### config.mk
export PLATFORM = asap7
export DESIGN_NAME = sipo_deser
export DESIGN_NICKNAME = d
export VERILOG_FILES = /design/src/rtl/sipo_deser.sv
export SDC_FILE = /design/constraint.sdc
export NUM_CORES = 1
export LEC_CHECK = 0
export ABC_AREA = 1
export BUFFER_PORTS_ARGS = -buffer_cell BUFx4_ASAP7_75t_R
export CORE_MARGIN = 1.5
export CORE_UTILIZATION = 40
export CORNER = BC
export DETAILED_ROUTE_END_ITERATION = 12
export HOLD_SLACK_MARGIN = 2.0
export PLACE_DENSITY = 0.65
export SYNTH_ARGS = -nofsm -noshare
export SYNTH_HDL_FRONTEND = slang
export SYNTH_SLANG_ARGS = --single-unit
### constraint.sdc
# times in ps, capacitances in fF
create_clock -name clk -period 167 [get_ports clk]
set_input_delay 50.1 -clock clk [delete_from_list [all_inputs] [get_ports clk]]
set_output_delay 50.1 -clock clk [all_outputs]
set_load 3 [all_outputs]
### src/rtl/sipo_deser.sv
// Serial-to-parallel deserializer with a one-entry valid/ready output
// register and a sticky overflow flag for words dropped under backpressure.
module sipo_deser #(
    parameter int WIDTH     = 8,
    parameter bit MSB_FIRST = 1'b1
) (
    input  logic                     clk,
    input  logic                     rst,
    input  logic                     din,
    input  logic                     din_vld,
    input  logic                     sof,
    output logic [WIDTH-1:0]         dout,
    output logic                     dout_vld,
    input  logic                     dout_rdy,
    output logic                     ovf,
    output logic [$clog2(WIDTH)-1:0] bit_cnt
);

    localparam int CW = $clog2(WIDTH);
    localparam logic [CW-1:0] LAST = CW'(WIDTH - 1);

    typedef enum logic {
        EMPTY = 1'b0,
        FULL  = 1'b1
    } state_t;

    logic [WIDTH-1:0] sh_q, sh_d;
    logic [WIDTH-1:0] shifted;
    logic [CW-1:0]    cnt_q, cnt_d;
    logic [WIDTH-1:0] dout_q, dout_d;
    logic             ovf_q, ovf_d;
    logic             done;
    state_t           state_q, state_d;

    always_comb begin
        if (MSB_FIRST) begin
            shifted = {sh_q[WIDTH-2:0], din};
        end else begin
            shifted = {din, sh_q[WIDTH-1:1]};
        end
    end

    // A sof bit is always bit 0, so it can never complete a word.
    assign done = din_vld && !sof && (cnt_q == LAST);

    always_comb begin
        sh_d  = sh_q;
        cnt_d = cnt_q;
        if (din_vld) begin
            sh_d = shifted;
            if (sof) begin
                cnt_d = CW'(1);
            end else if (done) begin
                cnt_d = '0;
            end else begin
                cnt_d = cnt_q + CW'(1);
            end
        end
    end

    always_comb begin
        state_d = state_q;
        dout_d  = dout_q;
        ovf_d   = ovf_q;
        unique case (state_q)
            EMPTY: begin
                if (done) begin
                    dout_d  = shifted;
                    state_d = FULL;
                end
            end
            FULL: begin
                if (dout_rdy) begin
                    if (done) begin
                        dout_d = shifted;
                    end else begin
                        state_d = EMPTY;
                    end
                end else if (done) begin
                    ovf_d = 1'b1;
                end
            end
            default: state_d = EMPTY;
        endcase
    end

    always_ff @(posedge clk) begin
        if (rst) begin
            sh_q    <= '0;
            cnt_q   <= '0;
            dout_q  <= '0;
            ovf_q   <= 1'b0;
            state_q <= EMPTY;
        end else begin
            sh_q    <= sh_d;
            cnt_q   <= cnt_d;
            dout_q  <= dout_d;
            ovf_q   <= ovf_d;
            state_q <= state_d;
        end
    end

    assign dout     = dout_q;
    assign dout_vld = (state_q == FULL);
    assign ovf      = ovf_q;
    assign bit_cnt  = cnt_q;

endmodule

== Yosys cells after proc, flatten, opt, wreduce, memory -nomap -nowiden ==
Index checks and enable logic that the tools add are counted.

* Add/subtract/negate cells: 1
* Equal/unequal tests: 2
* Mux-type cells: 8
* Bitwise gates (word level): 2
* Reduce and logical (&&, ||, !) cells: 4

{| class="wikitable"
|+ Operators by type and width
! operator !! count
|-
| $mux 8 || 2
|-
| $pmux 8 s2 || 1
|-
| $mux 3 || 2
|-
| $add 3x1->3 const B || 1
|-
| $eq 3x3->1 const B || 1
|-
| $reduce_and 3->1 || 1
|-
| $logic_and 1x1->1 || 2
|-
| $mux 1 || 2
|-
| $ne 2x2->1 const B || 1
|-
| $not 1->1 || 2
|-
| $pmux 1 s2 || 1
|-
| $logic_not 1->1 || 1
|}

* Bits in registers: 20
* Bits of input ports: 6
* Output and inout bits: 13
* Word-level logic and storage cells: 22

== Depth between registers and ports, before layout ==
Gate-level depths: netlist of the first run.

* Depth after elaboration: 6
* Mapped depth: 7
* Gate-level depth less buffers: 5

== Worst setup path after synthesis of the first run ==
Ideal clock, no wire load.

* Kind: input to register
* From: input port din_vld
* To: register dout_q[0] (netlist: dout[0])
* Setup time: 15.3 ps
* Arrival time: 136.6 ps
* Path slack: 15.1 ps
* Cell stages on the path: 7
* Path buffers: 2
* Path through: BUFx12f > INVx8 > NOR2x2 > NAND3x2 > BUFx12f > OAI21x1 > NOR2x2

* Cells in the longest elaborated chain, start to end: 5

{| class="wikitable"
|+ Ends and longest elaborated chain
! element !! line !! RTL
|-
| start: declaration || 10 || <nowiki>input logic din_vld,</nowiki>
|-
| $logic_and 1x1->1 * (2 in series) || 44 || <nowiki>assign done = din_vld && !sof && (cnt_q == LAST);</nowiki>
|-
| $mux 8 * || -- ||
|-
| $mux 8 || -- ||
|-
| $pmux 8 s2 * || -- ||
|-
| end signal: assignment || 97 || <nowiki>dout_q <= dout_d;</nowiki>
|-
| end: declaration || 30 || <nowiki>logic [WIDTH-1:0] dout_q, dout_d;</nowiki>
|}

Every way passes the cells marked *; elsewhere a longest branch is shown, timed or not. The select of a mux whose other input is x is not followed.
A chain may end at the register's enable or synchronous reset.

== Worst setup path in the final report of the first run ==
* From: register cnt_q[1] (netlist: bit_cnt[1])
* To: output port bit_cnt[1]

{| class="wikitable"
|+ RTL lines
! element !! line !! RTL
|-
| start: declaration || 29 || <nowiki>logic [CW-1:0] cnt_q, cnt_d;</nowiki>
|-
| start signal: assignment || 96 || <nowiki>cnt_q <= cnt_d;</nowiki>
|-
| end: declaration || 16 || <nowiki>output logic [$clog2(WIDTH)-1:0] bit_cnt</nowiki>
|}

No word-level cell between the ends.

==> results of run 1 <==
sequential cells by signal, indices dropped and copies added, names as in the netlist:
signal    flops
bit_cnt       3
dout          8
dout_vld      1
ovf           1
sh_q          7
synthesized netlist by cell type:
master,instances,area share [%]
NAND3x2_ASAP7_75t_R,1,2.1
AOI21x1_ASAP7_75t_R,2,1.7
NOR3x1_ASAP7_75t_R,1,1.2
BUFx12f_ASAP7_75t_R,2,3.9
NAND2x1_ASAP7_75t_R,3,1.9
AO21x1_ASAP7_75t_R,2,1.3
AND2x4_ASAP7_75t_R,2,2.1
AND2x2_ASAP7_75t_R,7,4.5
INVx1_ASAP7_75t_R,23,7.4
INVx8_ASAP7_75t_R,1,1.1
OAI21x1_ASAP7_75t_R,9,7.7
DFFHQNx1_ASAP7_75t_R,20,43
OR2x4_ASAP7_75t_R,1,0.86
OA211x2_ASAP7_75t_R,1,0.86
OA21x2_ASAP7_75t_R,15,11
BUFx5_ASAP7_75t_R,1,0.86
NOR2x1_ASAP7_75t_R,7,4.5
AND3x1_ASAP7_75t_R,1,0.64
NOR2x2_ASAP7_75t_R,3,3.2
critical path: stages (launching register included):
cell,delay [ps]
DFFHQNx1_ASAP7_75t_R,43
INVx1_ASAP7_75t_R,11
BUFx4_ASAP7_75t_R,22
logic make-up after synthesis:
group                  synth area share [%]
AND/OR/NAND/NOR                        21.1
buffers and inverters                  13.2
AO/OA/AOI/OAI                          22.8
flip-flops                             42.9
final cells by class:
cell class | instances | area [um^2] | area share [%]
multi-input combinational | 55 | 5.98 | 35.4
sequential | 20 | 5.83 | 34.5
timing repair buffer | 23 | 2.33 | 13.8
tap | 42 | 1.22 | 7.25
inverter | 24 | 1.18 | 6.99
clock buffer | 4 | 0.335 | 1.99
routing by layer:
layer | global-route usage [%] | vias to the layer above
M7 | 0 | -
M5 | 1.74 | 0
M1 | - | 358
M3 | 6.15 | 37
M4 | 1.80 | 15
M6 | 0 | 0
M2 | 7.30 | 430
worst max-delay path by stage:
stage	start	to	slack (ps)	cells past startpoint
6_report	bit_cnt[1]	bit_cnt[1]	6	2
4_1_cts	bit_cnt[2]	bit_cnt[2]	3	2
5_1_grt	bit_cnt[1]	bit_cnt[1]	1	2
3_5_place_dp	din_vld	dout[4]	0.6	6
3_3_place_gp	din_vld	dout[1]	2	6
2_1_floorplan	din_vld	dout[0]	15	7
power by group through the flow:
stage / clock [mW] / combinational [mW] / sequential (mW)
2_1_floorplan: 0 / 0.0337 / 0.195
3_3_place_gp: 0 / 0.0419 / 0.195
3_5_place_dp: 0 / 0.0421 / 0.195
4_1_cts: 0.0973 / 0.0450 / 0.187
5_1_grt: 0.101 / 0.0467 / 0.187
6_report: 0.0957 / 0.0447 / 0.187
timing repair:
| item | in CTS | in global routing |
|---|---|---|
| gates resized for setup | 0 | 2 |
| setup buffers | 3 | 0 |
| setup endpoints to repair | 3 | 2 |
stage by stage:
step / hold slack, ps / area (um^2) / power, mW
floorplan: 35.0 / 13.6 / 0.228
global placement: 36.0 / 16.3 / 0.237
detailed placement: 36.3 / 16.3 / 0.237
CTS: 23.8 / 16.9 / 0.329
global route: 22.6 / 16.9 / 0.335
finish: 23.5 / 16.9 / 0.327
==> results.py, run 1 <==
metrics = {
    "grt": {
        "maximum_number_of_pins_on_one_net_before_global_route_repair": 19,
        "via_count_of_the_first_global_routing_pass": 854,
        "gr-total-overflow": 0,
        "grt_first_pass_wirelength_um": 349,
        "gr-usage-all-layers_pct": 3.44,
    },
    "power": {
        "internal-power_mw": 0.245,
        "p_sw_mw": 0.0824,
        "comb_power_share_pct": 13.7,
        "p_clk_share_pct": 29.2,
        "power_frac_seq_pct": 57.1,
        "ir_drop_worst_vdd_mv": 9.15,
        "power_switching_share_pct": 25.2,
        "power_per_cell_area_nw_per_um2": 19400,
        "power.static_leakage_nw": 10.6,
    },
    "sta": {
        "period_minus_slack_ps": 161,
        "max_slew.worst_pin.slew_ps": 62.6,
        "unrepaired_setup_endpoints_after_global_routing": "false",
        "maxSlewHeadroom_pct": 80.5,
        "finClkSkew_ps": 2.60,
        "min_period_over_period_pct": 96.4,
        "hold_viol_final": 0,
        "slew_violations": 0,
        "timing.final.ws_setup_ps": 5.96,
        "clock.fmax_mhz": 6210,
        "finalSetupViolations": 0,
        "final.setup.tns_ps": 0,
    },
    "worst_setup_path": {
        "r2r_slack_ps": 18,
        "worstReg2RegStart": "bit_cnt[0]",
        "worstReg2RegEnd": "dout[4]",
        "cp_data_required_time_ps": 117,
        "ff2ff_path_depth": 5,
        "setup.worst_path.end_class": "output pin",
        "cp-start-kind": "flop",
        "setup.worst_path.class": "reg2out",
        "worstPathArrival_ps": 111,
        "path_max_fanout": 2,
    },
    "hold_path": {
        "path_class_of_the_lowest_slack_min_delay_path": "in2reg",
        "hold-path-cell-count": 2,
        "hold_path_end": "ovf",
        "min_from": "rst",
    },
    "cells_and_area": {
        "final_instance_count_excl_fillers": 168,
        "num-nets-final": 133,
        "fillerInstances": 178,
        "mostFrequentLayoutCells": "21 x INVx1_ASAP7_75t_R, 20 x DFFHQNx1_ASAP7_75t_R, 18 x BUFx4_ASAP7_75t_R",
        "area_delta_synth_final_pct": 24.1,
        "final_core_util_pct": 51.5,
        "final_layout_size_suffix_gt1_share_pct": 47.6,
        "diodes": 0,
        "final_common_cell": "INVx1_ASAP7_75t_R",
    },
    "placed_design": {
        "place_worst_setup_slack_ps": 0.615,
        "portBuffers": 18,
        "dp.cells": 161,
        "finalWeightedCongestion": 0.493,
        "estimated_wirelength_of_the_detail_placed_design_um": 151,
    },
    "die": {
        "fp.dieH_um": 8.83,
        "die_w_um": 8.83,
        "ioPinCount": 19,
        "core_footprint_um2": 32.8,
        "placement_rows": 21,
        "dieArea_um2": 78.0,
        "start_util_pct": 41.5,
    },
    "route": {
        "drc": 0,
        "dr_total_vias": 840,
        "post_drt_via_cell_ratio": 5.00,
        "m2_length_um": 79,
        "wirelength_per_cell_um": 1.14,
        "route.antenna.remaining_nets": 0,
        "detailedRoute.firstPassIterationCount": 2,
        "drt-initial-drc-count": 25,
        "top_layer_used": "M5",
        "totalWireLength_um": 192,
        "wl_m3_um": 84,
        "m4_wirelength_um": 15,
    },
    "synth": {
        "mappedNetlistArea_um2": 13.6,
        "synth.distinct_cells": 19,
        "synth-seq-cells": 20,
        "synth_nets": 108,
        "yosys_warnings": 1,
        "synth_seq_area_share_pct": 42.9,
        "cells_after_synthesis": 102,
        "syn_avg_cell_area_um2": 0.133,
    },
    "clocking": {
        "path_clk_slew_ps": 25,
        "clockRootBuffer": "BUFx2_ASAP7_75t_R",
        "tritoncts.num_buffers": 3,
        "later_pin_clock_latency_in_the_skew_report_ps": 34,
        "clock-sinks": 20,
        "post_cts_hold_buffer_count": 0,
        "tritoncts": "built",
        "htree_num_levels": 1,
        "clock_tree.buffer_depth": 2,
    },
    "run_status": {
        "run_status": "completed",
    },
    "flow_run": {
        "max_cap_viol_count": 0,
    },
}
(Power assumes the default switching activity.)
==> run 2: changes to the inputs <==
--- a/config.mk
+++ b/config.mk
@@ -8,11 +8,11 @@
 export ABC_AREA = 1
 export BUFFER_PORTS_ARGS = -buffer_cell BUFx4_ASAP7_75t_R
 export CORE_MARGIN = 1.5
-export CORE_UTILIZATION = 40
+export CORE_UTILIZATION = 54
 export CORNER = BC
 export DETAILED_ROUTE_END_ITERATION = 12
 export HOLD_SLACK_MARGIN = 2.0
-export PLACE_DENSITY = 0.65
+export PLACE_DENSITY = 0.82
 export SYNTH_ARGS = -nofsm -noshare
 export SYNTH_HDL_FRONTEND = slang
 export SYNTH_SLANG_ARGS = --single-unit
==> results.py, run 2 (synthesis results as in run 1) <==
metrics = {
    "run_status": {
        "run_status": "completed",
    },
    "route": {
        "drt-initial-drc-count": 26,
        "route.antenna.remaining_nets": 0,
        "post_drt_via_cell_ratio": 5.12,
        "wl_m3_um": 103,
        "detailedRoute.firstPassIterationCount": 2,
        "dr_total_vias": 839,
        "m4_wirelength_um": 14,
        "m2_length_um": 78,
        "totalWireLength_um": 208,
        "drc": 0,
        "wirelength_per_cell_um": 1.27,
    },
    "sta": {
        "finalSetupViolations": 0,
        "timing.final.ws_setup_ps": 3.50,
        "min_period_over_period_pct": 97.9,
        "clock.fmax_mhz": 6120,
        "slew_violations": 0,
        "maxSlewHeadroom_pct": 80.0,
        "hold_viol_final": 0,
        "fin_hold_ws_ps": 22.6,
        "finClkSkew_ps": 2.87,
        "period_minus_slack_ps": 163,
        "max_slew.worst_pin.slew_ps": 64.0,
    },
    "cells_and_area": {
        "final_instance_count_excl_fillers": 164,
        "final_core_util_pct": 69.9,
        "num-nets-final": 135,
        "final_common_cell": "INVx1_ASAP7_75t_R",
        "final_layout_size_suffix_gt1_share_pct": 48.4,
        "diodes": 0,
        "area_delta_synth_final_pct": 24.1,
        "largest_register_ff_count": 8,
        "mostFrequentLayoutCells": "21 x INVx1_ASAP7_75t_R, 20 x DFFHQNx1_ASAP7_75t_R, 18 x BUFx4_ASAP7_75t_R",
    },
    "die": {
        "start_util_pct": 56.3,
        "dieArea_um2": 64.3,
        "core_footprint_um2": 24.1,
        "ioPinCount": 19,
        "placement_rows": 18,
        "die_w_um": 8.02,
        "fp.dieH_um": 8.02,
    },
    "placed_design": {
        "dp.cells": 156,
        "place_worst_setup_slack_ps": 0.672,
        "finalWeightedCongestion": 0.483,
        "estimated_wirelength_of_the_detail_placed_design_um": 157,
        "portBuffers": 18,
    },
    "clocking": {
        "clock_tree.buffer_depth": 2,
        "later_pin_clock_latency_in_the_skew_report_ps": 35,
        "tritoncts.num_buffers": 3,
        "tritoncts": "built",
        "clock-sinks": 20,
        "path_clk_slew_ps": 27,
        "clockRootBuffer": "BUFx2_ASAP7_75t_R",
        "htree_num_levels": 1,
    },
    "power": {
        "power_per_cell_area_nw_per_um2": 19500,
        "ir_drop_worst_vdd_mv": 8.31,
        "power.static_leakage_nw": 10.8,
    },
    "worst_setup_path": {
        "crit_end": "dout[2]",
        "setup.worst_path.end_class": "flop",
        "cp_data_required_time_ps": 193,
        "setup.worst_path.class": "reg2reg",
        "cp-start-kind": "flop",
        "worstReg2RegEnd": "dout[2]",
        "ff2ff_path_depth": 6,
        "path_max_fanout": 16,
        "critPathLaunch": "bit_cnt[2]",
        "worstPathArrival_ps": 190,
        "worstReg2RegStart": "bit_cnt[2]",
        "r2r_slack_ps": 4,
    },
    "hold_path": {
        "path_class_of_the_lowest_slack_min_delay_path": "in2reg",
    },
    "grt": {
        "grt_first_pass_wirelength_um": 361,
        "maximum_number_of_pins_on_one_net_before_global_route_repair": 17,
        "via_count_of_the_first_global_routing_pass": 825,
        "gr-total-overflow": 0,
        "gr-usage-all-layers_pct": 4.28,
    },
    "flow_run": {
        "max_cap_viol_count": 0,
    },
}
## run 2: worst max-delay path: stages, from the launching register on
cell and delay [ps]:
DFFHQNx1_ASAP7_75t_R 44, BUFx3_ASAP7_75t_R 17, BUFx3_ASAP7_75t_R 12, NOR3x1_ASAP7_75t_R 16, NAND3x2_ASAP7_75t_R 24, AND2x2_ASAP7_75t_R 27, NOR2x1_ASAP7_75t_R 8
## run 2: how the worst min path moves through the flow
stage | startpoint | endpoint | cells past startpoint
after CTS | rst | ovf | 2
after detailed placement | ovf | ovf | 1
after global routing | rst | ovf | 2
final | rst | ovf | 2
after floorplan | ovf | ovf | 1
after global placement | ovf | ovf | 1
## run 2: cell type report
| class | count | area, um^2 |
|---|---|---|
| Timing Repair Buffer | 25 | 2.51 |
| Tap cell | 36 | 1.05 |
| Inverter | 24 | 1.18 |
| Clock buffer | 4 | 0.335 |
| Multi-Input combinational cell | 55 | 5.98 |
| Sequential cell | 20 | 5.83 |
| Fill cell | 117 | 7.26 |
## run 2: layer usage
layer	GRT usage (%)	share of wire, %
M5	2.33	5.3
M2	8.78	38
M6	0	0
M7	0	0
M4	1.80	6.7
M3	8.07	50
## run 2: report_power, final
part	internal, mW	switching, mW
registers	0.185	0.00213
logic	0.0218	0.0240
clock network	0.0389	0.0583
## run 2: through the flow
stage	power, mW	cell area, um^2	setup TNS (ps)
finish	0.330	16.9	0
global route	0.339	16.9	-0.268
CTS	0.330	16.8	0
detailed placement	0.238	16.2	0
global placement	0.237	16.2	0
floorplan	0.228	13.6	0
## run 2: timing repair
item | in CTS | in global routing
hold buffers | 0 | 0
endpoints found under the hold margin | 0 | 0
resized for setup | 0 | 2
setup buffers | 3 | 1
setup endpoints to repair | 3 | 2
==> run 3: changes to the inputs <==
--- a/config.mk
+++ b/config.mk
@@ -7,6 +7,7 @@
 export LEC_CHECK = 0
 export ABC_AREA = 1
 export BUFFER_PORTS_ARGS = -buffer_cell BUFx4_ASAP7_75t_R
+export CORE_ASPECT_RATIO = 0.8
 export CORE_MARGIN = 1.5
 export CORE_UTILIZATION = 54
 export CORNER = BC
==> results.py, run 3 (synthesis results as in run 1) <==
metrics = {
    "die": {
        "fp.dieH_um": 7.49,
        "core_footprint_um2": 24.0,
        "die_w_um": 8.61,
        "ioPinCount": 19,
        "start_util_pct": 56.6,
        "placement_rows": 16,
        "dieArea_um2": 64.5,
    },
    "clocking": {
        "post_cts_hold_buffer_count": 0,
        "tritoncts": "built",
        "tritoncts.num_buffers": 3,
        "clock-sinks": 20,
        "clockRootBuffer": "BUFx2_ASAP7_75t_R",
        "htree_num_levels": 1,
        "later_pin_clock_latency_in_the_skew_report_ps": 35,
        "path_clk_slew_ps": 25,
        "clock_tree.buffer_depth": 2,
    },
    "route": {
        "post_drt_via_cell_ratio": 5.09,
        "drc": 0,
        "detailedRoute.firstPassIterationCount": 2,
        "wirelength_per_cell_um": 1.27,
        "route.antenna.remaining_nets": 0,
        "totalWireLength_um": 201,
        "drt-initial-drc-count": 5,
        "dr_total_vias": 804,
    },
    "worst_setup_path": {
        "worstPathArrival_ps": 113,
        "cp_data_required_time_ps": 117,
        "cp-start-kind": "flop",
        "setup.worst_path.end_class": "output pin",
        "path_max_fanout": 3,
        "worstReg2RegStart": "bit_cnt[2]",
        "critPathLaunch": "bit_cnt[2]",
        "setup.worst_path.class": "reg2out",
    },
    "placed_design": {
        "dp.cells": 151,
        "portBuffers": 18,
        "estimated_wirelength_of_the_detail_placed_design_um": 155,
        "finalWeightedCongestion": 0.472,
        "placed_cell_area_um2": 16.0,
    },
    "sta": {
        "max_slew.worst_pin.slew_ps": 60.1,
        "maxSlewHeadroom_pct": 81.2,
        "clock.fmax_mhz": 6130,
        "min_period_over_period_pct": 97.7,
        "slew_violations": 0,
        "final.setup.tns_ps": 0,
        "finalSetupViolations": 0,
        "hold_viol_final": 0,
        "period_minus_slack_ps": 163,
        "unrepaired_setup_endpoints_after_global_routing": "false",
        "fin_hold_ws_ps": 23.4,
        "finClkSkew_ps": 3.08,
    },
    "cells_and_area": {
        "area_delta_synth_final_pct": 21.7,
        "final_layout_size_suffix_gt1_share_pct": 47.6,
        "mostFrequentLayoutCells": "21 x INVx1_ASAP7_75t_R, 20 x DFFHQNx1_ASAP7_75t_R, 18 x BUFx4_ASAP7_75t_R",
        "diodes": 0,
        "fillerInstances": 125,
        "final_cell_area_um2": 16.5,
        "final_instance_count_excl_fillers": 158,
        "num-nets-final": 133,
        "final_common_cell": "INVx1_ASAP7_75t_R",
        "largest_register_ff_count": 8,
    },
    "grt": {
        "gr-usage-all-layers_pct": 4.06,
        "grt_first_pass_wirelength_um": 345,
        "maximum_number_of_pins_on_one_net_before_global_route_repair": 19,
        "via_count_of_the_first_global_routing_pass": 834,
        "gr-total-overflow": 0,
    },
    "power": {
        "power_per_cell_area_nw_per_um2": 19300,
        "ir_drop_worst_vdd_mv": 11.0,
        "power.static_leakage_nw": 10.6,
    },
    "flow_run": {
        "max_cap_viol_count": 0,
    },
    "hold_path": {
        "path_class_of_the_lowest_slack_min_delay_path": "in2reg",
        "min_from": "rst",
    },
    "run_status": {
        "run_status": "completed",
    },
}
[run 3: changes by cell type in the layout (fill, tap and decap cells not counted), sizes merged]
cell  change
INV       +1
BUF       -3
[run 3: path summary, 6_finish.rpt]
check,end,slack [ps],cells after the start
max,bit_cnt[2],4,2
min,ovf,23,2
max reg2reg,dout[2],19,5
min reg2reg,ovf,37,1
[run 3: cell type report]
cell class | instances | area, um^2 | area share, %
Multi-Input combinational cell | 55 | 5.98 | 36.1
Sequential cell | 20 | 5.83 | 35.2
Timing Repair Buffer | 23 | 2.33 | 14.1
Inverter | 24 | 1.18 | 7.14
Tap cell | 32 | 0.933 | 5.64
Clock buffer | 3 | 0.219 | 1.32
Clock inverter | 1 | 0.0729 | 0.441
[run 3: per-layer routing]
layer / GRT usage (%) / up-vias / routed length [um]
M2: 7.40 / 402 / 75
M1: - / 358 / -
M3: 8.42 / 32 / 99
M6: 0 / 0 / 0
M7: 0 / - / 0
M5: 1.66 / 0 / 10
M4: 2.29 / 12 / 15
[run 3: through the flow]
stage          setup slack (ps)  power, mW  util (%)
5_1_grt                   0.284      0.330      68.9
2_1_floorplan              15.1      0.228         -
3_3_place_gp               2.59      0.236      66.4
4_1_cts                    2.17      0.322      68.8
6_report                   3.83      0.319      68.9
3_5_place_dp              0.311      0.237      66.4
[run 3: what timing repair did]
action,CTS,global route
setup buffers,3,0
setup endpoints to repair,3,1
endpoints found under the hold margin,0,0
gates resized for setup,1,1
[run 3: report_power, final]
group	switching [mW]	total, mW	internal, mW
clock network	0.0595	0.0874	0.0279
registers	0.00197	0.187	0.185
logic	0.0240	0.0451	0.0211
total	0.0855	0.319	0.234
[run 3: worst max-delay path: stages, from the launching register on]
cell                  delay [ps]
DFFHQNx1_ASAP7_75t_R          45
INVx2_ASAP7_75t_R             12
BUFx4_ASAP7_75t_R             21
